`config.mk`:
```
export PLATFORM = ihp-sg13g2
export DESIGN_NAME = seq_detect_param_flat
export DESIGN_NICKNAME = d
export VERILOG_FILES = /design/src/rtl/seq_detect_param_pkg.sv /design/src/rtl/seq_detect_param_if.sv /design/src/rtl/seq_detect_param_sat_counter.sv /design/src/rtl/seq_detect_param.sv /design/src/flat_wrapper.sv
export SDC_FILE = /design/constraint.sdc
export NUM_CORES = 1
export LEC_CHECK = 0
export BUFFER_PORTS_ARGS = -buffer_cell sg13g2_buf_2
export CAP_MARGIN = 20
export CORE_UTILIZATION = 55
export DETAILED_ROUTE_END_ITERATION = 10
export HOLD_SLACK_MARGIN = 0.1
export PLACE_DENSITY = 0.8
export SYNTH_ARGS = -nofsm -noshare
export SYNTH_HDL_FRONTEND = slang
export SYNTH_SLANG_ARGS = --single-unit
```
`constraint.sdc`:
```
create_clock -name clk -period 1.5 [get_ports clk]
set_input_delay 0.075 -clock clk [delete_from_list [all_inputs] [get_ports clk]]
set_output_delay 0.075 -clock clk [all_outputs]
set_load 0.01 [all_outputs]
```
`src/rtl/seq_detect_param_pkg.sv`:
```
// rtl/seq_detect_param_pkg.sv - shared defaults and width helper for seq_detect_param
package seq_detect_pkg;

  localparam logic [7:0] DEF_PAT = 8'b0001_0101;
  localparam int         DEF_LEN = 5;
  localparam bit         DEF_OVL = 1'b0;

  // Bits needed to hold a length in 0..pat_w inclusive.
  function automatic int LEN_W(input int pat_w);
    return $clog2(pat_w + 1);
  endfunction

endpackage

```
`src/rtl/seq_detect_param_if.sv`:
```
// rtl/seq_detect_param_if.sv - stream, config and result bundle (SEQ_DETECT_STICKY_EN adds match_sticky)
interface seq_detect_param_if #(
  parameter int PAT_W = 8,
  parameter int CNT_W = 8
);
  localparam int LW = seq_detect_pkg::LEN_W(PAT_W);

  logic             in_valid;
  logic             in_bit;
  logic             cfg_load;
  logic [PAT_W-1:0] cfg_pattern;
  logic [LW-1:0]    cfg_len;
  logic             cfg_overlap;
  logic             count_clr;
  logic             match;
  logic [CNT_W-1:0] match_count;
`ifdef SEQ_DETECT_STICKY_EN
  logic             match_sticky;
`endif

  modport master (
    output in_valid, in_bit, cfg_load, cfg_pattern, cfg_len, cfg_overlap, count_clr,
`ifdef SEQ_DETECT_STICKY_EN
    input  match_sticky,
`endif
    input  match, match_count
  );

  modport slave (
    input  in_valid, in_bit, cfg_load, cfg_pattern, cfg_len, cfg_overlap, count_clr,
`ifdef SEQ_DETECT_STICKY_EN
    output match_sticky,
`endif
    output match, match_count
  );

endinterface

```
`src/rtl/seq_detect_param_sat_counter.sv`:
```
// rtl/seq_detect_param_sat_counter.sv - saturating up counter with clear
module sat_counter #(
  parameter int W = 8
) (
  input  logic         clk,
  input  logic         reset,
  input  logic         inc,
  input  logic         clr,
  output logic [W-1:0] count
);

  // A clear coinciding with an increment leaves the counter at 1.
  always_ff @(posedge clk or posedge reset) begin
    if (reset) begin
      count <= '0;
    end else if (clr) begin
      count <= W'(inc);
    end else if (inc && (count != {W{1'b1}})) begin
      count <= count + W'(1);
    end
  end

endmodule

```
`src/rtl/seq_detect_param.sv`:
```
// rtl/seq_detect_param.sv - runtime-configurable serial pattern detector (optional SEQ_DETECT_STICKY_EN)
module seq_detect_param
  import seq_detect_pkg::*;
#(
  parameter int               PAT_W   = 8,
  parameter int               CNT_W   = 8,
  parameter logic [PAT_W-1:0] DEF_PAT = PAT_W'(seq_detect_pkg::DEF_PAT),
  parameter int               DEF_LEN = seq_detect_pkg::DEF_LEN,
  parameter bit               DEF_OVL = seq_detect_pkg::DEF_OVL
) (
  input  logic                clk,
  input  logic                reset,
  seq_detect_param_if.slave   bus
);

  localparam int LW = LEN_W(PAT_W);

  logic [PAT_W-1:0] pattern;
  logic [LW-1:0]    len;
  logic             overlap;
  logic [PAT_W-2:0] sr;
  logic [LW-1:0]    fill;
  logic             match_q;

  logic [PAT_W-1:0] sr_n;
  logic [LW-1:0]    fill_n;
  logic [PAT_W-1:0] mask;
  logic [LW-1:0]    len_ld;
  logic             hit;

  // The oldest history bit is only ever needed for the current compare, so sr keeps PAT_W-1 bits.
  always_comb begin
    sr_n   = {sr, bus.in_bit};
    fill_n = (fill == LW'(PAT_W)) ? fill : fill + LW'(1);
    mask   = ~({PAT_W{1'b1}} << len);
    hit    = (len != '0) && (fill_n >= len) && (((sr_n ^ pattern) & mask) == '0);
    len_ld = (bus.cfg_len > LW'(PAT_W)) ? LW'(PAT_W) : bus.cfg_len;
  end

  always_ff @(posedge clk or posedge reset) begin
    if (reset) begin
      pattern <= DEF_PAT;
      len     <= LW'(DEF_LEN);
      overlap <= DEF_OVL;
      sr      <= '0;
      fill    <= '0;
      match_q <= 1'b0;
    end else if (bus.cfg_load) begin
      pattern <= bus.cfg_pattern;
      len     <= len_ld;
      overlap <= bus.cfg_overlap;
      sr      <= '0;
      fill    <= '0;
      match_q <= 1'b0;
    end else if (bus.in_valid) begin
      sr      <= sr_n[PAT_W-2:0];
      fill    <= (hit && !overlap) ? '0 : fill_n;
      match_q <= hit;
    end else begin
      match_q <= 1'b0;
    end
  end

  assign bus.match = match_q;

  sat_counter #(.W(CNT_W)) u_cnt (
    .clk   (clk),
    .reset (reset),
    .inc   (match_q),
    .clr   (bus.count_clr),
    .count (bus.match_count)
  );

`ifdef SEQ_DETECT_STICKY_EN
  logic sticky_q;

  always_ff @(posedge clk or posedge reset) begin
    if (reset) begin
      sticky_q <= 1'b0;
    end else if (bus.cfg_load) begin
      sticky_q <= 1'b0;
    end else if (bus.in_valid && hit) begin
      sticky_q <= 1'b1;
    end else if (bus.count_clr) begin
      sticky_q <= 1'b0;
    end
  end

  assign bus.match_sticky = sticky_q;
`endif

endmodule
```
`src/flat_wrapper.sv`:
```
// flat-port wrapper written by rule: the top's interface ports become plain ports
module seq_detect_param_flat import seq_detect_pkg::*;
#(
  parameter int               PAT_W   = 8,
  parameter int               CNT_W   = 8,
  parameter logic [PAT_W-1:0] DEF_PAT = PAT_W'(seq_detect_pkg::DEF_PAT),
  parameter int               DEF_LEN = seq_detect_pkg::DEF_LEN,
  parameter bit               DEF_OVL = seq_detect_pkg::DEF_OVL
)
  (clk, reset, bus_in_valid, bus_in_bit, bus_cfg_load, bus_cfg_pattern, bus_cfg_len, bus_cfg_overlap, bus_count_clr, bus_match, bus_match_count);
  seq_detect_param_if #(.PAT_W(PAT_W), .CNT_W(CNT_W)) bus_i ();
  input  logic clk;
  input  logic reset;
  input wire logic [$bits(bus_i.in_valid)-1:0] bus_in_valid;
  input wire logic [$bits(bus_i.in_bit)-1:0] bus_in_bit;
  input wire logic [$bits(bus_i.cfg_load)-1:0] bus_cfg_load;
  input wire logic [$bits(bus_i.cfg_pattern)-1:0] bus_cfg_pattern;
  input wire logic [$bits(bus_i.cfg_len)-1:0] bus_cfg_len;
  input wire logic [$bits(bus_i.cfg_overlap)-1:0] bus_cfg_overlap;
  input wire logic [$bits(bus_i.count_clr)-1:0] bus_count_clr;
  output wire logic [$bits(bus_i.match)-1:0] bus_match;
  output wire logic [$bits(bus_i.match_count)-1:0] bus_match_count;
  assign bus_i.in_valid = bus_in_valid;
  assign bus_i.in_bit = bus_in_bit;
  assign bus_i.cfg_load = bus_cfg_load;
  assign bus_i.cfg_pattern = bus_cfg_pattern;
  assign bus_i.cfg_len = bus_cfg_len;
  assign bus_i.cfg_overlap = bus_cfg_overlap;
  assign bus_i.count_clr = bus_count_clr;
  assign bus_match = bus_i.match;
  assign bus_match_count = bus_i.match_count;
  seq_detect_param #(.PAT_W(PAT_W), .CNT_W(CNT_W), .DEF_PAT(DEF_PAT), .DEF_LEN(DEF_LEN), .DEF_OVL(DEF_OVL)) u_core (.clk(clk), .reset(reset), .bus(bus_i));
endmodule
```
Word level (Yosys, flattened, before mapping) --
Cells that the tools add are included. Widths: inputs -> output; s select.
Operators by class: multiplexer cells 11, magnitude comparators 2, shift operators 1, reductions and logical operators 9, bitwise gates (word level) 3, add/sub/neg operators 2, equal/unequal tests 2
Operators with widths (number):
- $mux 4 | 5
- $mux 8 | 2
- $mux 7 | 2
- $add 8x1->8 const B | 1
- $and 8x8->8 | 1
- $logic_not 8->1 | 1
- $ne 8x8->1 const B | 1
- $not 8->8 | 1
- $shl 8x4->8 const A | 1
- $xor 8x8->8 | 1
- $add 4x1->4 const B | 1
- $eq 4x4->1 const B | 1
- $ge 4x4->1 | 1
- $gt 4x4->1 const B | 1
- $logic_and 1x1->1 | 4
- $reduce_bool 2->1 | 2
- $reduce_bool 4->1 | 1
- $mux 1 | 2
- $logic_not 1->1 | 1
Word-level totals: logic and storage cells 37, bits in registers 33, input port bits 19

Longest topological paths before layout --
Gate-level depths: netlist of the first run.
word-level depth 9, depth in mapped cells 8, mapped depth without buffers 7

Hierarchy --
A second synthesis of the first run with hierarchy kept.
Unflattened totals: cell total of the unflattened synthesis 184, area, all modules 3129.8 um^2
By module, submodules not included:
- seq_detect_param | instances 1, cells an instance 140, sequential area each 1224.7 um^2, area an instance 2371.4 um^2
- sat_counter | instances 1, cells an instance 44, sequential area each 391.9 um^2, area an instance 758.4 um^2

Worst setup path before layout of the first run --
No wires, ideal clock.
kind reg-to-reg, start point reg u_core.fill[0], end point reg u_core.fill[1], setup slack 0.272 ns, required time 1.381 ns, cell stages (with the launch flop) 9, arrival 1.109 ns, cells stage by stage dfrbpq_1 -> buf_8 -> nand3_1 -> xor2_1 -> o21ai_1 -> nand4_1 -> o21ai_1 -> a21oi_1 -> a21o_1
Between the ends: word-level cells in the longest chain between the ends 9
RTL lines:
- from (decl) | line seq_detect_param.sv:22 | logic [LW-1:0] fill;
- from (signal assigned) | line seq_detect_param.sv:57 | fill <= (hit && !overlap) ? '0 : fill_n;
- $add 4x1->4 or $eq 4x4->1 (tied branches) | line seq_detect_param.sv:34 | fill_n = (fill == LW'(PAT_W)) ? fill : fill + LW'(1);
- $mux 4 * | line seq_detect_param.sv:34
- $ge 4x4->1 | line seq_detect_param.sv:36 | hit = (len != '0) && (fill_n >= len) && (((sr_n ^ pattern) & mask) == '0);
- $logic_and 1x1->1 (2 in series) | line seq_detect_param.sv:36
- $logic_and 1x1->1 | line seq_detect_param.sv:57
- $mux 4 * | line seq_detect_param.sv:57
- $mux 4 * | line seq_detect_param.sv:55 | end else if (bus.in_valid) begin
- $mux 4 * | line seq_detect_param.sv:48 | end else if (bus.cfg_load) begin
Every way passes the cells marked *; elsewhere a longest branch is shown, timed or not. The select of a mux whose other input is x is not followed. A chain may end at the register's enable or synchronous reset.

Worst setup path in the final report of the first run --
start point reg u_core.fill[1], end point reg u_core.fill[2]
The elaborated chain is that of the path after synthesis.

==> results of run 1 <==
==> layer usage <==
| metal | share of wire (%) | wire length, um | track usage [%] | vias to the layer above |
|---|---|---|---|---|
| Metal5 | 0 | 0 | 0 | - |
| Metal2 | 57 | 3020 | 19.2 | 620 |
| Metal4 | 3.6 | 188 | 0 | 0 |
| Metal1 | - | - | - | 750 |
| Metal3 | 39 | 2070 | 8.23 | 44 |
==> cells by family (layout without fill, tap and decap cells) <==
logic type / Yosys count / count (layout) / share of synthesized area, %
XOR/XNOR: 13 / 13 / 6.30
flip-flops: 33 / 33 / 54.0
AND/OR/NAND/NOR: 67 / 67 / 19.1
AO/OA/AOI/OAI: 41 / 41 / 13.9
buffers and inverters: 15 / 84 / 3.64
multiplexers: 5 / 5 / 3.03
==> flip-flops by register name, summed over array words and instances, names as in the netlist <==
| name | flops |
|---|---|
| u_core.pattern | 8 |
| u_core.len | 4 |
| u_core.overlap | 1 |
| u_core.u_cnt.count | 8 |
| u_core.bus.match | 1 |
| u_core.sr | 7 |
| u_core.fill | 4 |
==> timing repair <==
| item | 4_1_cts | 5_1_grt |
|---|---|---|
| hold endpoints to repair | 16 | 0 |
| endpoints found under the setup margin | 0 | 4 |
| hold buffers | 17 | 0 |
| setup buffers | 0 | 3 |
==> area by class of cell <==
class                           instances  area, um2
Clock inverter                          7       38.1
Fill cell                             238       1540
Clock buffer                            9        131
Timing Repair Buffer                   59        631
Multi-Input combinational cell        126       1270
Inverter                                9       49.0
Sequential cell                        33       1620
==> synthesized netlist by cell type, types with 5 or more instances <==
cell,number
nor2_1,13
nand2_1,16
o21ai_1,13
inv_1,9
buf_1,5
a21oi_1,15
a21o_1,6
mux2_1,5
nand3_1,7
dfrbpq_1,33
nand2b_1,14
xor2_1,9
==> through the flow <==
stage                     total power (uW)  hold WS [ps]  std cells  util (%)  area [um2]
after global routing                  1930           103        243      70.8        3730
final                                 1870           119        243      70.8        3730
after detailed placement              1400           202        207      61.9        3270
after CTS                             1870           101        240      70.4        3710
after floorplan                       1350           149        174         -        2990
after global placement                1390           195        207      61.9        3270
==> path summary, 6_finish.rpt <==
| kind | depth (start not counted) | slack (ps) | endpoint |
|---|---|---|---|
| max in group asynchronous | 4 | 880 | u_core.fill[2]$_DFFE_PP0P_ |
| hold reg to reg | 2 | 310 | u_core.overlap$_DFFE_PP0P_ |
| min in group asynchronous | 2 | 210 | u_core.sr[2]$_DFFE_PP0P_ |
| hold / removal | 4 | 120 | u_core.bus.match$_DFF_PP0_ |
| setup reg to reg | 7 | 70 | u_core.fill[2]$_DFFE_PP0P_ |
| setup / recovery | 7 | 70 | u_core.fill[2]$_DFFE_PP0P_ |
==> critical path, cell delays in order (launching register included) <==
cell	delay [ps]
dfrbpq_1	250
nand3_1	210
xor2_1	160
o21ai_1	150
nand4_1	140
o21ai_1	220
a21oi_1	70
a21o_1	120
==> where the power goes <==
group | internal [uW] | switching [uW]
sequential | 1220 | 23.5
combinational | 90.6 | 75.0
clock | 234 | 218
==> placed cells by master, fill, tap and decap left out <==
cell type / Yosys / routed
and2_1: 2 / 2
xnor2_1: 4 / 4
xor2_1: 9 / 9
nand3_1: 7 / 7
and4_1: 1 / 1
a21oi_1: 15 / 15
dlygate4sd3_1: 0 / 17
nor3_1: 4 / 4
nand4_1: 2 / 2
buf_1: 5 / 15
and3_1: 1 / 1
o21ai_1: 13 / 13
a21o_1: 6 / 6
a221oi_1: 3 / 3
or2_2: 2 / 2
a22oi_1: 4 / 4
nor2b_1: 4 / 4
nand2b_1: 14 / 14
buf_2: 0 / 27
mux2_1: 5 / 5
or2_1: 1 / 1
nand2_1: 16 / 16
dfrbpq_1: 33 / 33
buf_4: 0 / 9
nor2_1: 13 / 13
inv_1: 9 / 16
==> out/qor.yml, run 1 <==
floorplanning:
  die_h_um: 109
  io_pins: 28
  start_util_pct: 56.8
  dieArea_mm2: 0.0118
  taps: 0
  core_mm2: 0.00527
  die_w_um: 109
  rows: 19
logic_synthesis:
  yosysWarnings: 1
  yosys.area.top_type: "dfrbpq_1"
  ys_seq_area_share_pct: 54.0
  synth_ff_type: "dfrbpq_1"
  post_synth_main_area_contributors: "dfrbpq_1 (54%), a21oi_1 (4.5%), xor2_1 (4.4%), nand2b_1 (4.2%), o21ai_1 (3.9%)"
  syn_avg_cell_area_um2: 17.2
  syn_area_mm2: 0.00299
  synth_seq_cells: 33
  synth_nets: 193
  postSynthCellCount: 174
  synth_cell_types: 24
  synth_top_area_share_pct: 54.0
power:
  leakage_uw: 0.122
  powerDensity_mw_per_mm2: 500
  max-vdd-ir-drop_mv: 2.70
sta:
  max_slew_margin_pct: 90.9
  skew_ps: 6.68
  drv_fanout: 0
  worst_slack_ps: 70.1
  period_share_pct: 95.3
  worstMarginPinSlew_ps: 228
  slew_viol_final: 0
  min_period_ps: 1430
  tns_ps: 0
  finalSetupViolCount: 0
  hold_viol: 0
  fmax_ghz: 0.699
  rsz0062_at_grt: "false"
clocking:
  clockBufferDepth: 2
  clk_latency_ps: 220
  cts_inserted_buffers: 9
  cts_tree: "built"
  numClockSinks: 33
  post_cts_resized: 0
  cts_root_buf: "buf_4"
  clkTransAtPathRegs_ps: 40
  h-tree-depth: 3
detailed_routing:
  dr.pass1.iters: 4
  routed_wl_um: 5280
  wire_per_inst_um: 21.7
  vias_per_cell: 5.82
  ant_nets: 0
  drc: 0
  initialDrtViolationCount: 68
  vias: 1414
global_routing:
  grt_pass1_wl_um: 8770
  grt_pass1_vias: 1425
  grt_max_degree: 9
  grtUsageTotal_pct: 6.47
  antenna_found_initial: 0
  overflow: 0
setup_path:
  crit_fanout: 8
  cp-end-kind: "flip-flop"
  r2r_start: "u_core.fill[1]$_DFFE_PP0P_"
  cp-start-kind: "flip-flop"
  worstPathRequired_ps: 1600
  cp-startpoint: "u_core.fill[1]$_DFFE_PP0P_"
  cp.arrival_ps: 1530
  critical_path_class: "reg -> reg"
final_layout:
  drive_gt1_share_pct: 15.6
  fin_nets: 257
  diodes: 0
  area_growth_pct: 24.7
placed_design:
  place_congestion: 0.512
  port_buffers: 27
  hpwl_um: 3850
  dp_slack_ps: 50.2
min_path:
  hp-class: "in -> reg"
  hold_start: "bus_in_valid"
job:
  maxCapViolations: 0
outcome:
  status: "finished, final reports clean"
No activity file was read; power rests on OpenSTA's default activity.
==> inputs of run 2 (changes only) <==
--- a/config.mk
+++ b/config.mk
@@ -11,6 +11,7 @@
 export DETAILED_ROUTE_END_ITERATION = 10
 export HOLD_SLACK_MARGIN = 0.1
 export PLACE_DENSITY = 0.8
+export REMOVE_ABC_BUFFERS = 1
 export SYNTH_ARGS = -nofsm -noshare
 export SYNTH_HDL_FRONTEND = slang
 export SYNTH_SLANG_ARGS = --single-unit
==> constraint.sdc (replaced) <==
create_clock -name clk -period 1.4 [get_ports clk]
set_input_delay 0.07 -clock clk [delete_from_list [all_inputs] [get_ports clk]]
set_output_delay 0.07 -clock clk [all_outputs]
set_load 0.01 [all_outputs]
==> run 2 against run 1 <==
Critical path depth rose by 1. Clock skew down 0.72 ps. Global-route usage grew 0.26 points. Critical path type unchanged. Final area up 1.7%. Sequential share of layout area decreased by 0.60 points. Via count is 1.7% higher. Clock power increased by 7.3%.
==> out/qor.yml, run 2 (synthesis results as in run 1) <==
outcome:
  status: "finished, final reports clean"
final_layout:
  drive_gt1_share_pct: 17.3
  diodes: 0
  multi_input_area_mm2: 0.00127
  final.fill_count: 246
  layout_common_cells: "dfrbpq_1 (30), buf_2 (28), dlygate4sd3_1 (19), buf_1 (17)"
  top_regs: "u_core.pattern: 8 flops, u_core.u_cnt.count: 8 flops, u_core.sr: 7 flops"
  fin_nets: 262
  layout_commonest_cell: "dfrbpq_1"
  regArea_mm2: 0.00162
  area_growth_pct: 26.9
  design_area_mm2: 0.00380
  post-route-util_pct: 72.0
setup_path:
  crit_top_cell: "o21ai_1"
  cp.arrival_ps: 1410
  cp-end-kind: "flip-flop"
  cp-start-kind: "flip-flop"
  path_cells: "buf_1 > nand2b_1 > and2_1 > a221oi_1 > o21ai_1 > o21ai_1 > a21oi_1 > a21o_1"
  max_stage_delay_ps: 210
  worstPathRequired_ps: 1510
  r2r_setup_slack_ps: 90
  ff2ff_path_depth: 8
  crit_fanout: 6
  critical_path_class: "reg -> reg"
  crit_slowest_cell: "dfrbpq_2"
clocking:
  h-tree-depth: 3
  numClockSinks: 33
  cts_inserted_buffers: 9
  clockBufferDepth: 2
  cts_root_buf: "buf_4"
  cts_tree: "built"
  clkTransAtPathRegs_ps: 40
  clk_latency_ps: 220
sta:
  skew_ps: 5.96
  drv_fanout: 0
  fmax_ghz: 0.765
  finalSetupViolCount: 0
  slew_viol_final: 0
  worstMarginPinSlew_ps: 219
  min_period_ps: 1310
  max_slew_margin_pct: 91.2
  tns_ps: 0
  hold_viol: 0
  hold_slack_ps: 172
  period_share_pct: 93.3
floorplanning:
  rows: 19
  core_mm2: 0.00527
  dieArea_mm2: 0.0118
  die_w_um: 109
  io_pins: 28
  start_util_pct: 56.8
  die_h_um: 109
  taps: 0
global_routing:
  grt_max_degree: 9
  antenna_found_initial: 0
  overflow: 0
  grtUsageTotal_pct: 6.73
  grt_pass1_wl_um: 8790
  grt_pass1_vias: 1469
job:
  maxCapViolations: 0
detailed_routing:
  vias_per_cell: 5.80
  wire_per_inst_um: 21.5
  initialDrtViolationCount: 159
  metal4_length_um: 143
  drc: 0
  ant_nets: 0
  routed_wl_um: 5330
  dr_wl_metal3_um: 2190
  dr.pass1.iters: 4
  vias: 1438
  metal2_length_um: 2990
power:
  leakage_uw: 0.117
  powerDensity_mw_per_mm2: 529
  max-vdd-ir-drop_mv: 3.35
placed_design:
  hpwl_um: 3780
  port_buffers: 27
  place_congestion: 0.497
  place_area_mm2: 0.00327
min_path:
  hp-class: "in -> async"
[run 2: cell types whose count changed in the layout (fill, tap and decap cells not counted), sizes merged]
| cell | change |
|---|---|
| dlygate4sd3 | +2 |
| buf | +3 |
[run 2: cell type report]
| type | count | area share [%] |
|---|---|---|
| inverter | 9 | 1.29 |
| sequential | 33 | 42.7 |
| multi-input combinational | 126 | 33.5 |
| clock buffer | 9 | 3.44 |
| clock inverter | 7 | 1.00 |
| timing repair buffer | 64 | 18.1 |
[run 2: power breakdown]
part	switching [uW]	total (uW)	internal (uW)
Sequential	25.5	1340	1310
Combinational	82.9	188	105
Clock	234	485	250
[run 2: metal layers]
layer / share of wire [%] / vias up / track usage [%]
Metal1: - / 760 / -
Metal2: 56 / 650 / 18.8
Metal3: 41 / 28 / 9.40
Metal4: 2.7 / 0 / 0
Metal5: 0 / - / 0
[run 2: final timing paths]
check | to | startpoint
worst max-delay path | u_core.fill[2]$_DFFE_PP0P_ | u_core.fill[0]$_DFFE_PP0P_
worst min-delay path | u_core.u_cnt.count[3]$_DFFE_PP0P_ | reset
worst max register to register | u_core.fill[2]$_DFFE_PP0P_ | u_core.fill[0]$_DFFE_PP0P_
worst min register to register | u_core.pattern[0]$_DFFE_PP1P_ | u_core.pattern[0]$_DFFE_PP1P_
max in group asynchronous | u_core.fill[1]$_DFFE_PP0P_ | reset
min in group clk | u_core.pattern[0]$_DFFE_PP1P_ | u_core.pattern[0]$_DFFE_PP1P_
[run 2: what timing repair did]
action,in CTS,in global routing
resized for setup,0,4
hold endpoints to repair,19,0
hold buffers,19,0
setup endpoints to repair,0,4
setup buffers,0,5
[run 2: through the flow]
step | cells | total power (uW) | worst slack [ps]
finish | 248 | 2010 | 93.3
global route | 248 | 2090 | -1.12
CTS | 243 | 2010 | 79.2
detailed placement | 208 | 1500 | 69.2
global placement | 208 | 1490 | 157
floorplan | 168 | 1430 | 168
[run 2: worst max-delay path, delay by kind of cell, from the launching register on]
family          cells  cell delay [ps]
compound gates      5              680
buf+inv             1              100
flops               1              210
simple gates        2              190
